==> src/rtl/alu_share_arbiter.sv <==
// -----------------------------------------------------------------------------
// alu_share_arbiter
//   Shares one single-cycle ALU between two requesters. A round-robin grant
//   picks one request, its operands are registered and drive the ALU for one
//   cycle, and the ALU result and Zero flag are captured and returned with the
//   requester ID. Only one operation is in flight at a time
//   (IDLE -> EXEC -> RESP -> IDLE).
//
// Ports
//   clk, rst_n                   clock, asynchronous active-low reset
//   req0_* / req1_*              valid/ready request channels with a, b, ctrl
//   alu_srca/alu_srcb/alu_ctrl   registered operands to the shared ALU
//   alu_result/alu_zero          combinational ALU outputs
//   resp_valid/resp_ready        response handshake
//   resp_id/resp_result/resp_zero  response payload
//   ops_done                     completed responses, wraps
// -----------------------------------------------------------------------------
module alu_share_arbiter #(
   parameter int DATA_WIDTH  = 32,
   parameter int COUNT_WIDTH = 16
) (
   input  logic                   clk,
   input  logic                   rst_n,
   input  logic                   req0_valid,
   output logic                   req0_ready,
   input  logic [DATA_WIDTH-1:0]  req0_a,
   input  logic [DATA_WIDTH-1:0]  req0_b,
   input  logic [2:0]             req0_ctrl,
   input  logic                   req1_valid,
   output logic                   req1_ready,
   input  logic [DATA_WIDTH-1:0]  req1_a,
   input  logic [DATA_WIDTH-1:0]  req1_b,
   input  logic [2:0]             req1_ctrl,
   output logic [DATA_WIDTH-1:0]  alu_srca,
   output logic [DATA_WIDTH-1:0]  alu_srcb,
   output logic [2:0]             alu_ctrl,
   input  logic [DATA_WIDTH-1:0]  alu_result,
   input  logic                   alu_zero,
   output logic                   resp_valid,
   input  logic                   resp_ready,
   output logic                   resp_id,
   output logic [DATA_WIDTH-1:0]  resp_result,
   output logic                   resp_zero,
   output logic [COUNT_WIDTH-1:0] ops_done
);

   typedef enum logic [1:0] {
      IDLE = 2'd0,
      EXEC = 2'd1,
      RESP = 2'd2
   } state_t;

   state_t                  state_reg;
   logic                    last_grant_reg;
   logic                    id_reg;
   logic [DATA_WIDTH-1:0]   op_a_reg;
   logic [DATA_WIDTH-1:0]   op_b_reg;
   logic [2:0]              op_ctrl_reg;
   logic [DATA_WIDTH-1:0]   result_reg;
   logic                    zero_reg;
   logic                    resp_valid_reg;
   logic [COUNT_WIDTH-1:0]  ops_done_reg;

   logic                    grant_any;
   logic                    grant_id;
   logic                    accept;

   // Round-robin: a lone requester wins outright; on contention the one
   // that was not granted last time wins.
   always_comb begin
      grant_any = req0_valid | req1_valid;
      grant_id  = 1'b0;
      if (req0_valid && req1_valid)
         grant_id = ~last_grant_reg;
      else if (req1_valid)
         grant_id = 1'b1;
   end

   // Readies are gated by rst_n so every output reads 0 while reset is held.
   assign req0_ready = rst_n & (state_reg == IDLE) & grant_any & ~grant_id;
   assign req1_ready = rst_n & (state_reg == IDLE) & grant_any &  grant_id;
   assign accept     = req0_ready | req1_ready;

   always_ff @(posedge clk or negedge rst_n) begin
      if (!rst_n) begin
         state_reg      <= IDLE;
         last_grant_reg <= 1'b1;
         id_reg         <= 1'b0;
         op_a_reg       <= '0;
         op_b_reg       <= '0;
         op_ctrl_reg    <= '0;
         result_reg     <= '0;
         zero_reg       <= 1'b0;
         resp_valid_reg <= 1'b0;
         ops_done_reg   <= '0;
      end else begin
         case (state_reg)
            IDLE: begin
               if (accept) begin
                  op_a_reg       <= grant_id ? req1_a    : req0_a;
                  op_b_reg       <= grant_id ? req1_b    : req0_b;
                  op_ctrl_reg    <= grant_id ? req1_ctrl : req0_ctrl;
                  id_reg         <= grant_id;
                  last_grant_reg <= grant_id;
                  state_reg      <= EXEC;
               end
            end
            EXEC: begin
               // Operand registers have driven the ALU for this whole cycle.
               result_reg     <= alu_result;
               zero_reg       <= alu_zero;
               resp_valid_reg <= 1'b1;
               state_reg      <= RESP;
            end
            RESP: begin
               if (resp_ready) begin
                  resp_valid_reg <= 1'b0;
                  ops_done_reg   <= ops_done_reg + 1'b1;
                  state_reg      <= IDLE;
               end
            end
            default: state_reg <= IDLE;
         endcase
      end
   end

   assign alu_srca    = op_a_reg;
   assign alu_srcb    = op_b_reg;
   assign alu_ctrl    = op_ctrl_reg;
   assign resp_valid  = resp_valid_reg;
   assign resp_id     = id_reg;
   assign resp_result = result_reg;
   assign resp_zero   = zero_reg;
   assign ops_done    = ops_done_reg;

endmodule
==> config.mk <==
export PLATFORM = ihp-sg13g2
export DESIGN_NAME = alu_share_arbiter
export DESIGN_NICKNAME = d
export VERILOG_FILES = /design/src/rtl/alu_share_arbiter.sv
export SDC_FILE = /design/constraint.sdc
export NUM_CORES = 1
export LEC_CHECK = 0
export BUFFER_PORTS_ARGS = -buffer_cell sg13g2_buf_4
export CAP_MARGIN = 20
export CORE_MARGIN = 20
export CORE_UTILIZATION = 40
export CTS_BUF_LIST = sg13g2_buf_2
export DETAILED_ROUTE_END_ITERATION = 10
export GPL_ROUTABILITY_DRIVEN = 1
export PLACE_DENSITY = 0.71
export SETUP_SLACK_MARGIN = 0.3
export SLEW_MARGIN = 15
export SYNTH_ARGS = -nofsm -noshare
export SYNTH_HDL_FRONTEND = slang
export SYNTH_SLANG_ARGS = --single-unit
==> constraint.sdc <==
create_clock -name clk -period 1.4 [get_ports clk]
set_input_delay 0.28 -clock clk [delete_from_list [all_inputs] [get_ports clk]]
set_output_delay 0.28 -clock clk [all_outputs]
set_load 0.03 [all_outputs]
Word-level counts from Yosys, hierarchy flattened

Cells that the tools add are included.

Register bits after elaboration: 121
Bits in latches: 0
Bits in writable memories: 0
ROM bits: 0
Bits of input ports: 172
Output and inout bits: 120
Memories: 0

Add/subtract/negate cells: 1
Multipliers: 0
Div/mod/pow operators: 0
Magnitude comparators: 0
Eq/ne operators: 4
Shift operators: 0
Mux-type cells: 10
Bitwise gates (word level): 8
Reduce and logical (&&, ||, !) cells: 7

Operator list:

| kind                                                                  | count |
|---|---|
| 32-bit 2-to-1 mux                                                     | 2 |
| 16-bit by 1-bit adder with 16-bit output, second input constant       | 1 |
| 2-bit AND reduction                                                   | 4 |
| 2-bit case mux with 3 select lines                                    | 1 |
| 1-bit bitwise AND                                                     | 4 |
| 2-bit 2-to-1 mux                                                      | 2 |
| 2-bit != test, second input constant                                  | 2 |
| 1-bit 2-to-1 mux                                                      | 3 |
| 3-bit 2-to-1 mux                                                      | 1 |
| 2-bit by 1-bit equality test with 1-bit output, second input constant | 1 |
| 2-bit equality test, second input constant                            | 1 |
| 2-bit zero test                                                       | 1 |
| 1-bit NOT                                                             | 2 |
| 1-bit bitwise OR                                                      | 2 |
| 1-bit case mux with 2 select lines                                    | 1 |
| 2-bit nonzero test                                                    | 1 |
| 1-bit logical AND                                                     | 1 |

Longest topological paths before layout

Gate-level depths: netlist of run 1.

Depth in word-level cells: 7
Depth in mapped cells: 7
Depth with buffers taken out: 4

Worst setup path before layout of run 1

OpenSTA, ideal clock, no wires.

Kind: input -> output
Start: input port req0_valid
End: output port req1_ready
Data arrival time: 0.995 ns
Data required time: 1.120 ns
Setup slack: 0.125 ns
Stages: 6
Cell sequence: inv_1 o21ai_1 buf_1 buf_2 buf_2 nor2b_1

Cells in the longest elaborated chain, start to end: 3

RTL lines:

| item                                                         | line   | source |
|---|---|---|
| start: declaration                                           | 24     | `input logic req0_valid,` |
| 1-bit bitwise OR / 1-bit logical AND (equally long branches) | 71, 73 |  |
| 1-bit bitwise AND / 1-bit 2-to-1 mux (equally long branches) | 81, 73 |  |
| 1-bit bitwise AND (*)                                        | 81     | `assign req1_ready = rst_n & (state_reg == IDLE) & grant_any & grant_id;` |
| end: declaration                                             | 30     | `output logic req1_ready,` |

Mark *: on every way between the ends. The rest lies on a longest branch, timed or not.

Final worst setup path of run 1

Start: register state_reg[1]
End: register op_a_reg[21] (netlist: alu_srca[21])

Cells in the longest elaborated chain, start to end: 6

RTL lines:

| item                                        | line       | source |
|---|---|---|
| start: declaration                          | 53         | `state_t state_reg;` |
| start signal: assignment                    | 86         | `state_reg <= IDLE;` |
| start signal: assignment                    | 105        | `state_reg <= EXEC;` |
| start signal: assignment                    | 113        | `state_reg <= RESP;` |
| 2-bit zero test (*)                         | 80, 81, 97 |  |
| 1-bit bitwise AND (2 in a row)              | 80, 81     |  |
| 1-bit bitwise AND, on equally long branches | 80, 81     |  |
| 1-bit bitwise OR                            | 82         | `assign accept = req0_ready \| req1_ready;` |
| 2-bit AND reduction (no source line) (*)    | --         |  |
| end signal: assignment                      | 100        | `op_a_reg <= grant_id ? req1_a : req0_a;` |
| end: declaration                            | 56         | `logic [DATA_WIDTH-1:0] op_a_reg;` |

Marked as above.
A chain may end at the register's enable or synchronous reset.

==> run summary, run 1 <==
status -> finished with violations
failing checks -> max-fanout violations, negative setup slack
fraction of layout cells with a size suffix above 1 -> 52.7%
Max-slew headroom -> 91.0%
WS Path Type -> flop to flop
NetSw -> 4.01 mW
Mapped Nets -> 542
CP startpoint kind -> flop
antenna violations before repair -> 0
Mean Syn Cell Area -> 26.4 um2
first-pass GRT wire length -> 37,900 um
maximum clock frequency -> 0.701 GHz
CTS buffer count -> 49
drt first pass iters -> 4
min Tclk post-route -> 1.43 ns
worst skew pair latency -> 0.41 ns
Worst Path Arrival -> 1.70 ns
Clock Skews -> 0.0214 ns
final wirelength -> 26,000 um
power density over the cells -> 920 mW/mm2
die area -> 0.0385 mm2
synth unique cells -> 23
post-route clock period utilization -> 102%
area added between synthesis and finish -> 59.6%
Crit. End Element -> flop
WHS -> 0.0637 ns
sequential share of the synthesized area -> 60.7%
Yosys reg bits -> 121
Critical Path RT -> 1.67 ns
CP cell instances -> nor4_2, buf_4, buf_1, buf_8, buf_8, buf_8, buf_8, buf_8, buf_8, buf_16, buf_16, mux2_1
Least-Margin Pin Slew -> 0.226 ns
ranking of synthesized cells by area -> dfrbpq_1 61%, mux2_1 31%, xnor2_1 2.1%
Post-Syn Area -> 0.00977 mm2
Switching Share -> 27.9%
Die Y -> 196 um
top-count cell post-synth -> mux2_1
Rows -> 40
WL Metal3 -> 13,100 um
DP Worst Slack -> -0.0744 ns
slowest stage delay, CP -> 0.20 ns
Tap Count -> 0
FF+latch area -> 0.00598 mm2
final hold viol count -> 0
Worst-path clk slew -> 0.06 ns
Synth Flop Type -> dfrbpq_1
via count -> 4,082
Nets -> 949
Seq pwr share -> 50.9%
Clock power frac -> 10.8%
Metal2 Routed Length -> 12,900 um
pin count of the biggest net entering global routing -> 17
fillers -> 1,057
max_cap viols -> 0
Peak VDD IR -> 11.8 mV
GRT Util Overall -> 8.91%
final setup fails -> 9
die width -> 196 um
GRT overflow -> 0
vias per cell -> 5.22
internal power -> 10.3 mW
Slowest-stage cell, CP -> dfrbpq_2
Starting Density -> 41.4%
CTS root buffer -> buf_2
Syn Inst Count -> 370
CP Max Fanout -> 8
drc violations -> 0
Max H-tree Level -> 5
DP HPWL -> 21,600 um
CTS tree -> done
largest area contributor in the synthesized netlist -> dfrbpq_1
maximum root-to-sink buffer count -> 3
Comb pwr share -> 38.3%
top cell type's share of synthesized area -> 60.7%
leak pwr -> 664 nW
routed length on Metal4 -> 68 um
final setup margin -> -0.0261 ns
top routing layer used -> Metal4
Slew Limit Fails -> 0
Ports -> 292
top post-synthesis cells by count -> 167 x mux2_1, 121 x dfrbpq_1, 19 x buf_1
ant diodes -> 0
most used cell, CP -> buf_8
Min-Delay Path Class -> input port to flop
combined area of the multi-input logic cells -> 0.00366 mm2
1st-iter DRT viols -> 115
max-fanout violation count -> 1
DRT antenna net count -> 0
drt wl/cell -> 33.3 um
RSZ-0062 raised after global routing -> true
Yosys warnings -> 1
setup_tns -> -0.200 ns
core box area -> 0.0236 mm2
number of buffers added on ports -> 291
vias in the first global route -> 4,869
clock sink count -> 121
global placer's final weighted congestion -> 0.652
metal layers:
metal,vias up,track usage (%)
Metal5,-,0
Metal4,0,0
Metal3,12,16.2
Metal2,1852,19.7
Metal1,2218,-
cell usage in the layout (no fill, tap or decap):
cell type,count
xor2_1,2
nor4_2,3
nor2b_2,1
and2_1,1
and2_2,1
nand3b_1,1
dlygate4sd3_1,6
inv_1,12
xnor2_1,14
buf_16,2
dfrbpq_1,93
nor2b_1,1
mux2_1,167
buf_2,55
a21oi_1,2
nor3_2,1
dfrbpq_2,28
nand2b_1,4
and4_1,2
o21ai_1,2
buf_1,44
nor2_1,4
buf_8,25
buf_4,296
nand2_1,8
nand3_1,4
nand4_1,3
per-stage QoR:
stage	instance area (um2)	power [mW]	instances	utilization, %
after floorplan	9830	9.88	370	-
after global placement	14400	12.5	697	61.1
after detailed placement	14400	12.6	698	61.2
after CTS	15300	14.3	766	64.7
after global routing	15600	14.9	782	66.1
final	15600	14.3	782	66.1
worst max-delay path: cells and delay by family, from the launching register on:
kind | cells | cell delay [ns]
buffers and inverters | 10 | 0.79
DFF | 1 | 0.20
and+or+nand+nor | 1 | 0.15
muxes | 1 | 0.15
final timing paths:
| check | startpoint | endpoint | slack [ns] | depth (start not counted) |
|---|---|---|---|---|
| min in group asynchronous | rst_n | alu_srcb[27]$_DFFE_PN0P_ | 0.22 | 2 |
| min reg2reg | ops_done[15]$_DFFE_PN0P_ | ops_done[15]$_DFFE_PN0P_ | 0.29 | 1 |
| max reg2reg | state_reg[1]$_DFFE_PN0P_ | alu_srca[21]$_DFFE_PN0P_ | -0.03 | 12 |
| max in group asynchronous | rst_n | alu_srcb[9]$_DFFE_PN0P_ | 0.60 | 4 |
| min | alu_result[27] | resp_result[27]$_DFFE_PN0P_ | 0.06 | 2 |
| max | state_reg[1]$_DFFE_PN0P_ | alu_srca[21]$_DFFE_PN0P_ | -0.03 | 12 |
layout make-up:
cell class / instances / area share (%)
Clock buffer: 49 / 2.85
Clock inverter: 7 / 0.244
Inverter: 5 / 0.175
Multi-Input combinational cell: 221 / 23.4
Sequential cell: 121 / 38.3
Timing Repair Buffer: 379 / 34.9
cells by family after synthesis:
| kind of cell | after synthesis | share of synthesized area (%) |
|---|---|---|
| buffers and inverters | 28 | 2.27 |
| AOI/OAI and AO/OA | 4 | 0.371 |
| and+or+nand+nor | 34 | 3.31 |
| xor gates and xnor gates | 16 | 2.38 |
| muxes | 167 | 31.0 |
| DFF | 121 | 60.7 |
power by group through the flow:
stage / Clock, mW / Sequential (mW) / Combinational (mW)
2_1_floorplan: 0 / 8.51 / 1.37
3_3_place_gp: 0 / 7.30 / 5.25
3_5_place_dp: 0 / 7.33 / 5.29
4_1_cts: 1.58 / 7.29 / 5.43
5_1_grt: 1.75 / 7.43 / 5.76
6_report: 1.55 / 7.31 / 5.49
timing repair:
item                                    4_1_cts  5_1_grt
endpoints found under the setup margin       65      138
pin swaps                                     6        4
gates resized for setup                      31       40
setup buffers                                12       10
hold buffers                                  0        6
endpoints found under the hold margin         0        6
Power figures use the tool's default switching activity.
==> run 2, diff against run 1 <==
--- a/config.mk
+++ b/config.mk
@@ -9,10 +9,11 @@
 export CAP_MARGIN = 20
 export CORE_MARGIN = 20
 export CORE_UTILIZATION = 40
-export CTS_BUF_LIST = sg13g2_buf_2
+export CTS_BUF_LIST = sg13g2_buf_4
 export DETAILED_ROUTE_END_ITERATION = 10
 export GPL_ROUTABILITY_DRIVEN = 1
 export PLACE_DENSITY = 0.71
+export RECOVER_POWER = 25
 export SETUP_SLACK_MARGIN = 0.3
 export SLEW_MARGIN = 15
 export SYNTH_ARGS = -nofsm -noshare
==> run summary, run 2 (synthesized netlist as in run 1, its figures left out) <==
Ports -> 292
final hold viol count -> 0
Worst Path Arrival -> 1.07 ns
drc violations -> 0
antenna violations before repair -> 0
Finished Layout Cells -> 768
via count -> 4,033
Slew Limit Fails -> 0
final wirelength -> 25,700 um
CTS buffer count -> 49
status -> finished with violations
Worst-path clk slew -> 0.04 ns
post-route clock period utilization -> 96.6%
Critical Path RT -> 1.12 ns
clock sink count -> 121
Worst Hold Depth -> 2
Crit. End Element -> output pin
number of buffers added on ports -> 291
Rows -> 40
placed cells -> 698
GRT Util Overall -> 8.93%
min Tclk post-route -> 1.35 ns
Top Family by Delay on Critical Path -> simple AND/OR/NAND/NOR gates
Core Util, Final -> 65.7%
Clock Skews -> 0.0103 ns
Max-slew headroom -> 90.9%
R2R cell count -> 7
die area -> 0.0385 mm2
1st-iter DRT viols -> 94
fraction of layout cells with a size suffix above 1 -> 50.1%
global placer's final weighted congestion -> 0.652
worst flop-to-flop path startpoint -> state_reg[1]$_DFFE_PN0P_
failing checks -> max-fanout violations
leak pwr -> 667 nW
Max H-tree Level -> 5
Slowest-stage cell, CP -> dfrbpq_2
ant diodes -> 0
final setup fails -> 0
Worst Hold Launch -> resp_ready
CP cell instances -> nor4_2, buf_4, nor2b_2, buf_8
DP HPWL -> 21,600 um
WS Path Type -> flop to output pin
Least-Margin Pin Slew -> 0.229 ns
GRT overflow -> 0
Bufs and invs on worst path -> 2
maximum root-to-sink buffer count -> 3
Worst Hold End -> state_reg[1]$_DFFE_PN0P_
pin count of the biggest net entering global routing -> 17
core box area -> 0.0236 mm2
max-fanout violation count -> 1
worst skew pair latency -> 0.37 ns
maximum clock frequency -> 0.739 GHz
most frequent cells in the layout -> 342 x buf_4, 167 x mux2_1, 115 x dfrbpq_1
CP startpoint kind -> flop
FF-to-FF End -> ops_done[15]$_DFFE_PN0P_
first-pass GRT wire length -> 38,000 um
CP Max Fanout -> 5
drt first pass iters -> 4
worst reg-to-reg setup slack -> 0.22 ns
Starting Density -> 41.4%
Pwr Total -> 14.8 mW
Nets -> 935
Peak VDD IR -> 11.7 mV
Die Y -> 196 um
area added between synthesis and finish -> 58.7%
slowest stage delay, CP -> 0.19 ns
RSZ-0062 raised after global routing -> true
Min-Delay Path Class -> input port to flop
Tap Count -> 0
die width -> 196 um
power density over the cells -> 956 mW/mm2
CTS root buffer -> buf_4
DRT antenna net count -> 0
vias per cell -> 5.25
fillers -> 1,066
max_cap viols -> 0
CTS tree -> done
drt wl/cell -> 33.5 um
commonest non-fill, non-tap cell in the layout -> buf_4
vias in the first global route -> 4,853
WHS -> 0.0731 ns
run 2: cell count changes in the layout (fill, tap and decap cells not counted), moves of 6 or more:
cell           before  now
dfrbpq_1           93  115
buf_8              25   18
dfrbpq_2           28    6
buf_4             296  342
dlygate4sd3_1       6    0
buf_2              55   11
run 2: stage by stage:
| stage | TNS, ns | worst slack [ns] | area, um2 |
|---|---|---|---|
| floorplan | 0 | 0.283 | 9830 |
| global placement | 0 | 0.0816 | 14400 |
| detailed placement | -0.436 | -0.0744 | 14400 |
| CTS | 0 | 0.0207 | 15300 |
| global route | -0.0221 | -0.0221 | 15500 |
| finish | 0 | 0.0475 | 15500 |
run 2: layer usage:
metal | vias up | global-route usage, % | wire length (um)
Metal2 | 1807 | 19.8 | 12600
Metal3 | 14 | 16.2 | 13000
Metal4 | 0 | 0.0459 | 69
Metal1 | 2212 | - | -
Metal5 | - | 0 | 0
run 2: timing repair:
| item | 4_1_cts | 5_1_grt |
|---|---|---|
| gates resized for setup | 13 | 20 |
| endpoints found under the setup margin | 64 | 95 |
| hold buffers | 0 | 0 |
| pin swaps | 5 | 3 |
| setup buffers | 7 | 7 |
run 2: worst max path at each step:
stage,startpoint,to,slack [ns],cells past startpoint
after floorplan,req0_valid,alu_ctrl[0]$_DFFE_PN0P_,0.28,6
after global placement,rst_n,alu_srca[26]$_DFFE_PN0P_,0.08,7
after detailed placement,req0_valid,alu_srca[31]$_DFFE_PN0P_,-0.07,9
after CTS,state_reg[0]$_DFFE_PN0P_,req1_ready,0.02,4
after global routing,state_reg[1]$_DFFE_PN0P_,req1_ready,-0.02,4
final,state_reg[0]$_DFFE_PN0P_,req1_ready,0.05,4
run 2: layout make-up:
class                   instances  area (um2)  area share (%)
multi-input cells             221        3660            23.6
clock inverters                 7        38.1           0.246
clock buffers                  49         711            4.59
flip-flops and latches        121        5940            38.3
inverters                       5        27.2           0.176
repair buffers                365        5130            33.1
run 2: report_power, final:
part | internal, mW | total, mW | switching, mW
combinational | 2.82 | 5.36 | 2.54
clock | 1.29 | 2.19 | 0.899
sequential | 6.69 | 7.28 | 0.592
total | 10.8 | 14.8 | 4.03
